$ cat src/rtl/muldiv_seq.sv
// RV32M iterative multiply/divide: XLEN+2 cycle latency (1 for divide-by-zero/overflow).
// No backpressure on the result; stall holds the pipeline front from acceptance until DONE.
module muldiv_seq #(
  parameter int XLEN = 32
) (
  input  logic            clk,
  input  logic            rst,
  input  logic            start,
  input  logic [2:0]      func3,
  input  logic [XLEN-1:0] rs1,
  input  logic [XLEN-1:0] rs2,
  output logic            busy,
  output logic            valid,
  output logic [XLEN-1:0] result,
  output logic            stall
);

  localparam int CW = $clog2(XLEN);

  typedef enum logic [1:0] {IDLE, CALC, FIX, DONE} state_t;

  state_t            state;
  logic [2:0]        op;
  logic              neg_res;
  logic              neg_rem;
  logic [XLEN-1:0]   opnd;
  logic [2*XLEN-1:0] acc;
  logic [CW-1:0]     cnt;

  logic              is_div, s1_signed, s2_signed, rs1_neg, rs2_neg;
  logic [XLEN-1:0]   rs1_abs, rs2_abs, min_val, special_res;
  logic              div_zero, div_ovf;

  always_comb begin
    is_div    = func3[2];
    s1_signed = func3[2] ? ~func3[0] : (func3[1:0] != 2'b11);
    s2_signed = func3[2] ? ~func3[0] : ~func3[1];
    rs1_neg   = s1_signed & rs1[XLEN-1];
    rs2_neg   = s2_signed & rs2[XLEN-1];
    rs1_abs   = rs1_neg ? -rs1 : rs1;
    rs2_abs   = rs2_neg ? -rs2 : rs2;
    min_val   = {1'b1, {(XLEN-1){1'b0}}};
    div_zero  = is_div & (rs2 == '0);
    div_ovf   = is_div & ~func3[0] & (rs1 == min_val) & (&rs2);
    // REM/REMU by zero hand back the dividend; signed overflow leaves no remainder
    if (div_zero)
      special_res = func3[1] ? rs1 : '1;
    else
      special_res = func3[1] ? '0 : rs1;
  end

  // Multiply step: conditional add into the upper half, then shift the pair right
  logic [XLEN:0]     mul_sum, mul_hi;
  logic [2*XLEN-1:0] mul_next;

  always_comb begin
    mul_sum  = {1'b0, acc[2*XLEN-1:XLEN]} + {1'b0, opnd};
    mul_hi   = acc[0] ? mul_sum : {1'b0, acc[2*XLEN-1:XLEN]};
    mul_next = {mul_hi, acc[XLEN-1:1]};
  end

  // Divide step: the shifted partial remainder needs XLEN+1 bits, plus one for the borrow
  logic [XLEN:0]     part_rem;
  logic [XLEN+1:0]   diff;
  logic [2*XLEN-1:0] div_next;

  always_comb begin
    part_rem = acc[2*XLEN-1:XLEN-1];
    diff     = {1'b0, part_rem} - {2'b00, opnd};
    if (diff[XLEN+1])
      div_next = {part_rem[XLEN-1:0], acc[XLEN-2:0], 1'b0};
    else
      div_next = {diff[XLEN-1:0], acc[XLEN-2:0], 1'b1};
  end

  logic [2*XLEN-1:0] prod_fix;
  logic [XLEN-1:0]   quot_fix, rem_fix, fix_res;

  always_comb begin
    prod_fix = neg_res ? -acc : acc;
    quot_fix = neg_res ? -acc[XLEN-1:0] : acc[XLEN-1:0];
    rem_fix  = neg_rem ? -acc[2*XLEN-1:XLEN] : acc[2*XLEN-1:XLEN];
    if (op[2])
      fix_res = op[1] ? rem_fix : quot_fix;
    else
      fix_res = (op[1:0] == 2'b00) ? prod_fix[XLEN-1:0] : prod_fix[2*XLEN-1:XLEN];
  end

  always_ff @(posedge clk) begin
    if (rst) begin
      state   <= IDLE;
      op      <= '0;
      neg_res <= 1'b0;
      neg_rem <= 1'b0;
      opnd    <= '0;
      acc     <= '0;
      cnt     <= '0;
      busy    <= 1'b0;
      valid   <= 1'b0;
      result  <= '0;
    end else begin
      valid <= 1'b0;
      case (state)
        IDLE: begin
          if (start) begin
            op      <= func3;
            neg_res <= rs1_neg ^ rs2_neg;
            neg_rem <= rs1_neg;
            cnt     <= CW'(XLEN - 1);
            if (is_div) begin
              opnd <= rs2_abs;
              acc  <= {{XLEN{1'b0}}, rs1_abs};
            end else begin
              opnd <= rs1_abs;
              acc  <= {{XLEN{1'b0}}, rs2_abs};
            end
            if (div_zero | div_ovf) begin
              result <= special_res;
              valid  <= 1'b1;
              state  <= DONE;
            end else begin
              busy  <= 1'b1;
              state <= CALC;
            end
          end
        end
        CALC: begin
          acc <= op[2] ? div_next : mul_next;
          if (cnt == '0)
            state <= FIX;
          else
            cnt <= cnt - CW'(1);
        end
        FIX: begin
          result <= fix_res;
          busy   <= 1'b0;
          valid  <= 1'b1;
          state  <= DONE;
        end
        default: state <= IDLE;
      endcase
    end
  end

  assign stall = (start & (state == IDLE)) | busy;

endmodule

$ cat config.mk
export PLATFORM = asap7
export DESIGN_NAME = muldiv_seq
export DESIGN_NICKNAME = d
export VERILOG_FILES = /design/src/rtl/muldiv_seq.sv
export SDC_FILE = /design/constraint.sdc
export NUM_CORES = 1
export LEC_CHECK = 0
export BUFFER_PORTS_ARGS = -buffer_cell BUFx2_ASAP7_75t_R
export CAP_MARGIN = 20
export CORE_AREA = 1 1 19.1 23.8
export CORNER = TC
export CTS_CLUSTER_SIZE = 30
export DETAILED_ROUTE_END_ITERATION = 8
export DIE_AREA = 0 0 20.1 24.8
export GPL_TIMING_DRIVEN = 0
export PLACE_DENSITY = 0.88
export SYNTH_ARGS = -nofsm -noshare
export SYNTH_HDL_FRONTEND = slang
export SYNTH_SLANG_ARGS = --single-unit
$ cat constraint.sdc
# times in ps, capacitances in fF
create_clock -name clk -period 1125 [get_ports clk]
set_input_delay 225 -clock clk [delete_from_list [all_inputs] [get_ports clk]]
set_output_delay 225 -clock clk [all_outputs]
set_load 2 [all_outputs]
## After elaboration in Yosys (flattened, before gate mapping)

Index checks and enable logic that the tools add are counted.

| word-level totals | value |
|---|---|
| register bits | 142 |
| bits of input ports | 70 |

| operators by class | value |
|---|---|
| $add $sub $neg | 8 |
| equality and inequality tests | 9 |
| multiplexer cells | 36 |
| bitwise logic cells | 12 |
| reductions and logical operators | 13 |

Operator list:

| cell | count |
|---|---|
| two-way mux 32 bit | 14 |
| two-way mux 64 bit | 4 |
| negation 32 bit | 4 |
| case mux 64 bit (2 select lines) | 1 |
| negation 64 bit | 1 |
| case mux 32 bit (2 select lines) | 1 |
| subtractor 33 x 32 -> 34 bit | 1 |
| adder 32 x 32 -> 33 bit | 1 |
| two-way mux 33 bit | 1 |
| equality test 32 bit (second input constant) | 1 |
| logical NOT 32 bit | 1 |
| AND reduction 32 bit | 1 |
| inequality test 2 bit (second input constant) | 6 |
| two-way mux 5 bit | 2 |
| case mux 5 bit (2 select lines) | 1 |
| AND reduction 3 bit | 3 |
| bitwise AND 1 bit | 7 |
| two-way mux 1 bit | 6 |
| two-way mux 2 bit | 3 |
| case mux 2 bit (3 select lines) | 1 |
| AND reduction 2 bit | 3 |
| logical NOT 5 bit | 1 |
| subtractor 5 x 1 -> 5 bit (second input constant) | 1 |
| logical NOT 2 bit | 2 |
| other kinds (7) | 11 |

## Depth between registers and ports, before layout

Gate-level depths: netlist of the first run.

| logic depth | value |
|---|---|
| word-level depth | 8 |
| gate-level depth with buffers | 16 |
| gate-level depth less buffers | 15 |

## Worst setup path before layout of the first run

No wires, ideal clock.

| timing | value |
|---|---|
| kind | input port to flip-flop |
| start | in rs2[4] |
| end | reg result[27] |
| arrival | 677.0 ps |
| required time | 1,107.8 ps |
| setup slack | 430.8 ps |
| stages on the path | 14 |
| path through | OR5x1 OR5x1 OR4x1 OR5x1 OR5x1 BUFx3 OAI21x1 AND2x2 OA21x2 BUFx3 BUFx4f OAI21x1 OAI22x1 AND2x2 |

| between the ends | value |
|---|---|
| cells in the longest elaborated chain, start to end | 6 |

Ends and longest elaborated chain:

| item | line | RTL |
|---|---|---|
| start, declared | 11 | `input logic [XLEN-1:0] rs2,` |
| logical NOT 32 bit | 43 | `div_zero = is_div & (rs2 == '0);` |
| bitwise AND 1 bit | 43 |  |
| two-way mux 32 bit | 46 | `if (div_zero)` |
| two-way mux 32 bit | 117 | `if (div_zero \| div_ovf) begin` |
| two-way mux 32 bit | 105 | `if (start) begin` |
| case mux 32 bit (2 select lines) | 103 | `case (state)` |
| end signal, assigned | 118 | `result <= special_res;` |
| end signal, assigned | 135 | `result <= fix_res;` |
| end, declared | 14 | `output logic [XLEN-1:0] result,` |

Several ways; a longest one is shown, not always the timed one. The select of a mux whose other input is x is not followed.
A chain may end at the register's enable or synchronous reset.

## Final worst setup path of the first run

| timing | value |
|---|---|
| start | in rs2[0] |
| end | reg result[27] |

The elaborated chain is that of the path after synthesis.

==> results.toml, run 1 <==
[synthesis]
synth_warnings = 1
yosysSeqAreaShare = 0.152
synthDistinctLibCells = 40
synth_area_um2 = 273
synthCells = 2372
synthesis.nets = 2445
synth.avg_cell_area_um2 = 0.115
synth_ff_type = "DFFHQNx1"
yosysTopAreaCell = "DFFHQNx1"
synth.top_cell.area_share = 0.152
yosysMostFrequentCell = "XNOR2x2"
async_flop_share = 0
synth_seq_cells = 142
synthTopCellsByCount = "229 x XNOR2x2, 205 x AO21x1, 196 x BUFx2"
synth_area_leaders = "DFFHQNx1 15%, XNOR2x2 13%, OA211x2 7.1%, AO21x1 6.6%, AND2x2 5.6%"

[sta]
drv_slew = 0
holdWs_ps = 58.3
final.period_utilization = 0.615
finalCriticalPeriod_ps = 692
skew_ps = 14.8
relSlewSlack = 0.624
setup_ws_ps = 433
fin_setup_tns_ps = 0
finalSetupViolCount = 0
rsz0062_at_grt = "no"
tightest_slew_ps = 120
max_freq_ghz = 1.44
hold_viol_final = 0

[power]
total_power_mw = 1.03
max-vdd-ir-drop_v = 0.00175
p_per_area_nw_per_um2 = 3510
p_leak_nw = 283

[critical_path]
worst-path-max-fanout = 10
arrival_ps = 756
r2r-start = "acc[32]"
start_kind = "input pin"
startpoint = "rs2[0]"
endpoint_kind = "register"
crit_type = "in2reg"
critical_path_required_ps = 1189

[placement]
dp_hpwl_mm = 7.41
gp_congestion = 0.741
pre_cts_slack_ps = 360
io_buffer_count = 100
dp_cells = 2640
placed_area_um2 = 285

[routing]
dr.pass1.iters = 4
routedWlPerCell_um = 3.42
postRouteAntennaNets = 0
via_per_inst = 9.37
num_vias = 25033
dr.first_iter.drc_count = 755
drt-total-wl_mm = 9.14
route.detailed.drc = 0

[layout]
drive_gt1_frac = 0.504
final_cell_area_um2 = 293
fillers = 2096
multi_input_area_um2 = 210
fin_nets = 2564
utilization = 0.717
diodes = 0
areaGrowthSynthToFinish_pct = 7.40
final-seq-area_um2 = 41.4
fin_cells = 2672

[global_routing]
grt_pass1_wl_mm = 12.9
grt_pass1_vias = 22216
grt_overflow = 0
track_usage = 0.215
grt_max_degree = 17

[clock_network]
h-tree-depth = 4
clkTransAtPathRegs_ps = 14
cts_buffers = 17
clock_latency_ps = 89
postCtsHoldBufs = 0
clock-sinks = 142
postCtsResizedCells = 0
cts_setup_buffers = 0
cts_root_buf = "BUFx8"
cts_tree = "done"
clock_path_buffers = 2

[hold_path]
min_path_type = "reg2reg"
hp-start = "result[13]"

[die]
ios = 105
core_um2 = 409
core.rowCount = 84
die_w_um = 20.1
initial_utilization = 0.668
die-area_um2 = 498
chipHeight_um = 24.8

[run_status]
outcome = "completed"

[run]
maxCapViolations = 0
-- cells in the final DEF, fill, tap and decap left out, types with 8 or more instances in the layout --
| cell | count |
|---|---|
| BUFx2 | 296 |
| XNOR2x2 | 229 |
| AO21x1 | 205 |
| AND2x2 | 176 |
| NAND2x1 | 167 |
| OA211x2 | 166 |
| INVx1 | 160 |
| DFFHQNx1 | 142 |
| OA21x2 | 136 |
| OR3x1 | 107 |
| AND3x1 | 95 |
| MAJx2 | 68 |
| XOR2x2 | 61 |
| OR2x2 | 60 |
| AND4x1 | 57 |
| NOR2x1 | 50 |
| OAI21x1 | 45 |
| AO221x1 | 36 |
| AOI211x1 | 35 |
| AO32x1 | 31 |
| AOI21x1 | 25 |
| OR4x1 | 24 |
| AND5x1 | 23 |
| BUFx16f | 16 |
| AO22x1 | 11 |
| OR5x1 | 8 |
| OA22x2 | 8 |
-- path summary, 6_finish.rpt --
kind                              endpoint  slack (ps)  cells after the start
worst max-delay path            result[27]         433                     15
worst min-delay path            result[13]          58                      1
worst max register to register     acc[56]         534                     16
worst min register to register  result[13]          58                      1
-- critical path: stages --
cell     delay, ps
BUFx2           24
OR5x1           57
OR5x1           67
OR4x1           52
OR5x1           65
OR5x1           51
BUFx3           30
OAI21x1         14
AND2x2          31
OA21x2          24
BUFx3           26
BUFx4f          28
OAI21x1         17
OAI22x1         18
AND2x2          23
-- final cells by class --
class | count | share of cell area
sequential | 142 | 0.141
clock buffer | 21 | 0.0222
timing repair buffer | 100 | 0.0248
tap | 168 | 0.0167
multi-input combinational | 1865 | 0.715
clock inverter | 11 | 0.00517
buffer | 204 | 0.0512
inverter | 161 | 0.0241
-- power breakdown --
part	total, mW	internal (mW)	switching, mW
logic	0.615	0.294	0.321
registers	0.205	0.186	0.0193
clock network	0.211	0.129	0.0812
total	1.03	0.609	0.422
-- cell families after synthesis --
kind of cell	share of synthesized area
xor+xnor	0.170
simple gates	0.258
buf+inv	0.0808
flops	0.152
fa+ha+maj	0.0349
compound gates	0.304
-- layer usage --
metal  part of all wire  vias up  global-route usage  wire (um)
M4                 0.17      554              0.0773       1510
M2                 0.24    12919               0.380       2200
M5                0.091       43               0.121        830
M1                    -     8664                   -          -
M7                0.014        -              0.0270        132
M6               0.0038       28             0.00453         35
M3                 0.48     2825               0.450       4430
-- flip-flops by register name, summed over array words and instances, names as in the netlist --
name / cells
valid: 1
acc: 64
result: 32
neg_res: 1
state: 2
cnt: 5
neg_rem: 1
op: 3
busy: 1
opnd: 32
Note: power is estimated with default switching activity, not from simulation.
==> inputs of run 2 (changes only) <==
--- a/config.mk
+++ b/config.mk
@@ -7,13 +7,13 @@
 export LEC_CHECK = 0
 export BUFFER_PORTS_ARGS = -buffer_cell BUFx2_ASAP7_75t_R
 export CAP_MARGIN = 20
-export CORE_AREA = 1 1 19.1 23.8
+export CORE_AREA = 1 1 20.7 25.8
 export CORNER = TC
 export CTS_CLUSTER_SIZE = 30
 export DETAILED_ROUTE_END_ITERATION = 8
-export DIE_AREA = 0 0 20.1 24.8
+export DIE_AREA = 0 0 21.7 26.8
 export GPL_TIMING_DRIVEN = 0
-export PLACE_DENSITY = 0.88
+export PLACE_DENSITY = 0.79
 export SYNTH_ARGS = -nofsm -noshare
 export SYNTH_HDL_FRONTEND = slang
 export SYNTH_SLANG_ARGS = --single-unit
==> constraint.sdc (replaced) <==
# times in ps, capacitances in fF
create_clock -name clk -period 610 [get_ports clk]
set_input_delay 122 -clock clk [delete_from_list [all_inputs] [get_ports clk]]
set_output_delay 122 -clock clk [all_outputs]
set_load 2 [all_outputs]
==> run 2 against run 1 <==
Against the previous run:
- critical path depth rose by 1
- worst hold slack improved by 0.062 ps
- non-clock buffer count unchanged
- register-to-register slack got worse by 510 ps
- flip-flop and latch count did not move
- via count decreased by 1.1%
- critical path type is now reg2reg
- largest power group unchanged
==> results.toml, run 2 (synthesized netlist as in run 1, its figures left out) <==
[run_status]
outcome = "completed"

[routing]
routed-wl-m4_mm = 1.36
routedWlPerCell_um = 3.49
top_layer = "M7"
drt-total-wl_mm = 9.38
postRouteAntennaNets = 0
num_vias = 24760
dr.first_iter.drc_count = 628
route.detailed.drc = 0
dr_wl_m3_mm = 4.62
via_per_inst = 9.22
dr.pass1.iters = 4
m2_length_mm = 2.48

[power]
p_per_area_nw_per_um2 = 6510
p_leak_nw = 284
total_power_mw = 1.92
max-vdd-ir-drop_v = 0.00324

[critical_path]
cp_cell_sequence = "BUFx2, NOR2x1, FAx1, INVx1, FAx1, MAJx2, MAJx2, OA211x2, OA31x2, OR4x1, NAND2x1, AOI21x1, OR3x1, AND3x1, OR4x1, OA211x2"
start_kind = "register"
endpoint_kind = "register"
crit_type = "reg2reg"
slowest_stage = "DFFHQNx1"
max_stage_delay_ps = 69
worst-path-max-fanout = 10
arrival_ps = 659
critical_path_required_ps = 681

[die]
core_um2 = 483
core.rowCount = 91
chipHeight_um = 26.8
die-area_um2 = 582
die_w_um = 21.7
initial_utilization = 0.566
ios = 105

[layout]
largest_registers = "acc (64), opnd (32), result (32)"
largest_reg_flops = 64
fin_nets = 2564
diodes = 0
final_cell_area_um2 = 294
drive_gt1_frac = 0.503
fillers = 2574
final_common_cell = "BUFx2"
utilization = 0.609
regMostFlops = "acc"
most-common-layout-cells = "296 x BUFx2, 229 x XNOR2x2, 205 x AO21x1"
areaGrowthSynthToFinish_pct = 7.72

[sta]
fin_setup_tns_ps = 0
final.period_utilization = 0.963
skew_ps = 12.5
finalCriticalPeriod_ps = 587
hold_viol_final = 0
max_freq_ghz = 1.70
relSlewSlack = 0.616
tightest_slew_ps = 123
drv_slew = 0
finalSetupViolCount = 0
rsz0062_at_grt = "no"

[run]
maxCapViolations = 0

[global_routing]
grt_overflow = 0
track_usage = 0.186
grt_max_degree = 17
grt_pass1_vias = 21937
grt_pass1_wl_mm = 13.1

[clock_network]
cts_root_buf = "BUFx8"
postCtsHoldBufs = 0
postCtsResizedCells = 0
clkTransAtPathRegs_ps = 13
h-tree-depth = 4
cts_buffers = 17
cts_tree = "done"
cts_setup_buffers = 0
clock-sinks = 142
clock_latency_ps = 87
clock_path_buffers = 2

[hold_path]
min_path_type = "reg2reg"

[placement]
placed_area_um2 = 286
gp_congestion = 0.706
dp_hpwl_mm = 7.62
io_buffer_count = 100
## run 2: cell count changes in the layout (fill, tap and decap cells not counted)
cell / before / now
CKINVDCx6p67: 0 / 1
BUFx4f: 2 / 1
INVx6: 5 / 1
BUFx24: 2 / 3
INVx3: 4 / 2
INVx5: 0 / 4
## run 2: through the flow
| step | hold slack, ps | instances | setup slack, ps |
|---|---|---|---|
| after floorplan | 56.4 | 2372 | 18.8 |
| after global placement | 58.5 | 2654 | -42.2 |
| after detailed placement | 57.9 | 2654 | -46.7 |
| after CTS | 58.8 | 2685 | 29.9 |
| after global routing | 60.5 | 2685 | 14.3 |
| final | 58.4 | 2685 | 22.6 |
## run 2: metal layers
metal,global-route usage,up-vias
M7,0.00429,-
M6,0.00469,6
M5,0.112,16
M4,0.0615,431
M3,0.392,2414
M2,0.336,13230
M1,-,8663
## run 2: cell type report
class / count / area [um2] / share of cell area
multi-input combinational: 1865 / 210 / 0.713
inverter: 161 / 7.06 / 0.0240
buffer: 204 / 15.0 / 0.0510
sequential: 142 / 41.4 / 0.141
clock inverter: 10 / 1.66 / 0.00565
timing repair buffer: 100 / 7.29 / 0.0248
tap: 182 / 5.31 / 0.0180
clock buffer: 21 / 6.82 / 0.0232
## run 2: worst paths after layout
kind	to	slack (ps)	from	cells after the start
worst min register to register	result[17]	58	result[17]	1
worst min-delay path	result[17]	58	result[17]	1
worst max-delay path	acc[56]	23	acc[32]	16
worst max register to register	acc[56]	23	acc[32]	16
## run 2: critical path: cells and delay by family (launching register included)
kind / cells / cell delay, ps
compound gates: 4 / 130
fa+ha+maj: 4 / 131
flops: 1 / 69
buf+inv: 2 / 69
simple gates: 6 / 175
## run 2: power breakdown
| group | switching (mW) | internal, mW | total (mW) |
|---|---|---|---|
| logic | 0.596 | 0.542 | 1.14 |
| registers | 0.0353 | 0.343 | 0.378 |
| clock network | 0.148 | 0.251 | 0.399 |
| total | 0.779 | 1.14 | 1.92 |
==> inputs of run 3 (changes only) <==
--- a/config.mk
+++ b/config.mk
@@ -12,8 +12,8 @@
 export CTS_CLUSTER_SIZE = 30
 export DETAILED_ROUTE_END_ITERATION = 8
 export DIE_AREA = 0 0 21.7 26.8
-export GPL_TIMING_DRIVEN = 0
 export PLACE_DENSITY = 0.79
+export REMOVE_ABC_BUFFERS = 1
 export SYNTH_ARGS = -nofsm -noshare
 export SYNTH_HDL_FRONTEND = slang
 export SYNTH_SLANG_ARGS = --single-unit
==> run 3 against run 2 <==
Against the previous run:
- final area decreased by 2.2%
- register-to-register slack gained 38 ps
- sequential power grew 9.0%
- sequential share of layout area grew 0.32 points
- critical path depth shrank 3
- flip-flop and latch count is the same
- routed wire length fell by 18%
- non-clock buffer count shrank 118
- total power fell by 3.8%
- critical path type is now in2reg
- utilization is 1.3 points lower
- clock-buffer cell count decreased by 1
- via count is 6.0% lower
==> results.toml, run 3 (synthesized netlist as in run 1, its figures left out) <==
[clock_network]
postCtsHoldBufs = 0
postCtsResizedCells = 0
cts_buffers = 17
clock_path_buffers = 2
clkTransAtPathRegs_ps = 14
h-tree-depth = 4
cts_tree = "done"
clock_latency_ps = 83
cts_setup_buffers = 0
clock-sinks = 142
cts_root_buf = "BUFx8"

[critical_path]
critical_path_required_ps = 662
r2r_cells = 15
endpoint_kind = "register"
r2r-end = "acc[52]"
r2r-start = "opnd[1]"
start_kind = "input pin"
crit_path_frequent_cell = "OR5x1"
rrSetupSlack_ps = 61
crit_family = "simple AND/OR/NAND/NOR gates"
cp_cell_sequence = "BUFx2, OR5x1, OR5x1, OR4x1, OR5x1, OR4x1, BUFx3, NOR2x1, BUFx6f, MAJx2, NAND2x1, OA211x2, AOI211x1"
critPathBufInv = 3
worst-path-max-fanout = 16
crit_type = "in2reg"
max_stage_delay_ps = 66
arrival_ps = 606
slowest_stage = "OR5x1"

[routing]
route.detailed.drc = 0
m2_length_mm = 2.37
dr_wl_m3_mm = 4.15
num_vias = 23268
routedWlPerCell_um = 3.01
postRouteAntennaNets = 0
routed-wl-m4_um = 884
dr.pass1.iters = 4
dr.first_iter.drc_count = 652
drt-total-wl_mm = 7.72
via_per_inst = 9.06

[hold_path]
hp-start = "result[8]"
whs_endpoint = "result[8]"
min_path_type = "reg2reg"
hold_path_depth = 1

[placement]
dp_hpwl_mm = 5.97
pre_cts_slack_ps = -14.1
io_buffer_count = 104
gp_congestion = 0.651
dp_cells = 2536

[sta]
drv_slew = 0
fin_setup_tns_ps = 0
hold_viol_final = 0
skew_ps = 8.43
finalSetupViolCount = 0
rsz0062_at_grt = "no"
finalCriticalPeriod_ps = 553
holdWs_ps = 60.7
relSlewSlack = 0.435
max_freq_ghz = 1.81
tightest_slew_ps = 181
final.period_utilization = 0.907
setup_ws_ps = 56.7

[global_routing]
grt_pass1_wl_mm = 11.4
track_usage = 0.154
grt_pass1_vias = 20449
grt_overflow = 0
grt_max_degree = 84

[power]
p_per_area_nw_per_um2 = 6400
max-vdd-ir-drop_v = 0.00317
p_leak_nw = 278

[die]
core.rowCount = 91
ios = 105
core_um2 = 483
die_w_um = 21.7
die-area_um2 = 582
chipHeight_um = 26.8
initial_utilization = 0.566

[layout]
final_common_cell = "XNOR2x2"
utilization = 0.596
most-common-layout-cells = "229 x XNOR2x2, 205 x AO21x1, 176 x AND2x2"
largest_registers = "acc (64), opnd (32), result (32)"
diodes = 0
largest_reg_flops = 64
regMostFlops = "acc"
drive_gt1_frac = 0.481
fin_cells = 2568
areaGrowthSynthToFinish_pct = 5.40
fin_nets = 2446

[run_status]
outcome = "completed"

[run]
maxCapViolations = 0
## run 3: worst max-delay path by stage
stage | from | end | depth (start not counted)
CTS | acc[33] | acc[52] | 15
floorplan | op[2] | result[20] | 6
detailed placement | rs2[4] | result[21] | 13
finish | rs2[4] | result[9] | 13
global placement | rs2[4] | result[21] | 13
global route | rs2[4] | acc[30] | 12
## run 3: power breakdown
part	switching, mW	total [mW]	internal (mW)
combinational	0.512	1.04	0.529
sequential	0.0693	0.412	0.343
clock	0.155	0.389	0.234
total	0.737	1.84	1.11
## run 3: final cells by class
class / count / area, um2
repair buffers: 186 / 15.5
multi-input cells: 1865 / 210
well taps: 182 / 5.31
inverters: 161 / 7.09
flip-flops and latches: 142 / 41.4
fillers: 2499 / 195
clock buffers: 20 / 6.30
clock inverters: 12 / 2.58
## run 3: layer usage
metal / track usage / vias to the layer above / part of all wire
M1: - / 8428 / -
M2: 0.315 / 12721 / 0.31
M3: 0.353 / 1906 / 0.54
M4: 0.0276 / 213 / 0.11
M5: 0.0448 / 0 / 0.041
M6: 0 / 0 / 0
M7: 0 / - / 0
## run 3: through the flow
stage | total power, mW | instance area (um2)
5_1_grt | 1.88 | 288
3_5_place_dp | 1.44 | 279
4_1_cts | 1.82 | 288
6_report | 1.84 | 288
3_3_place_gp | 1.43 | 279
2_1_floorplan | 1.26 | 258
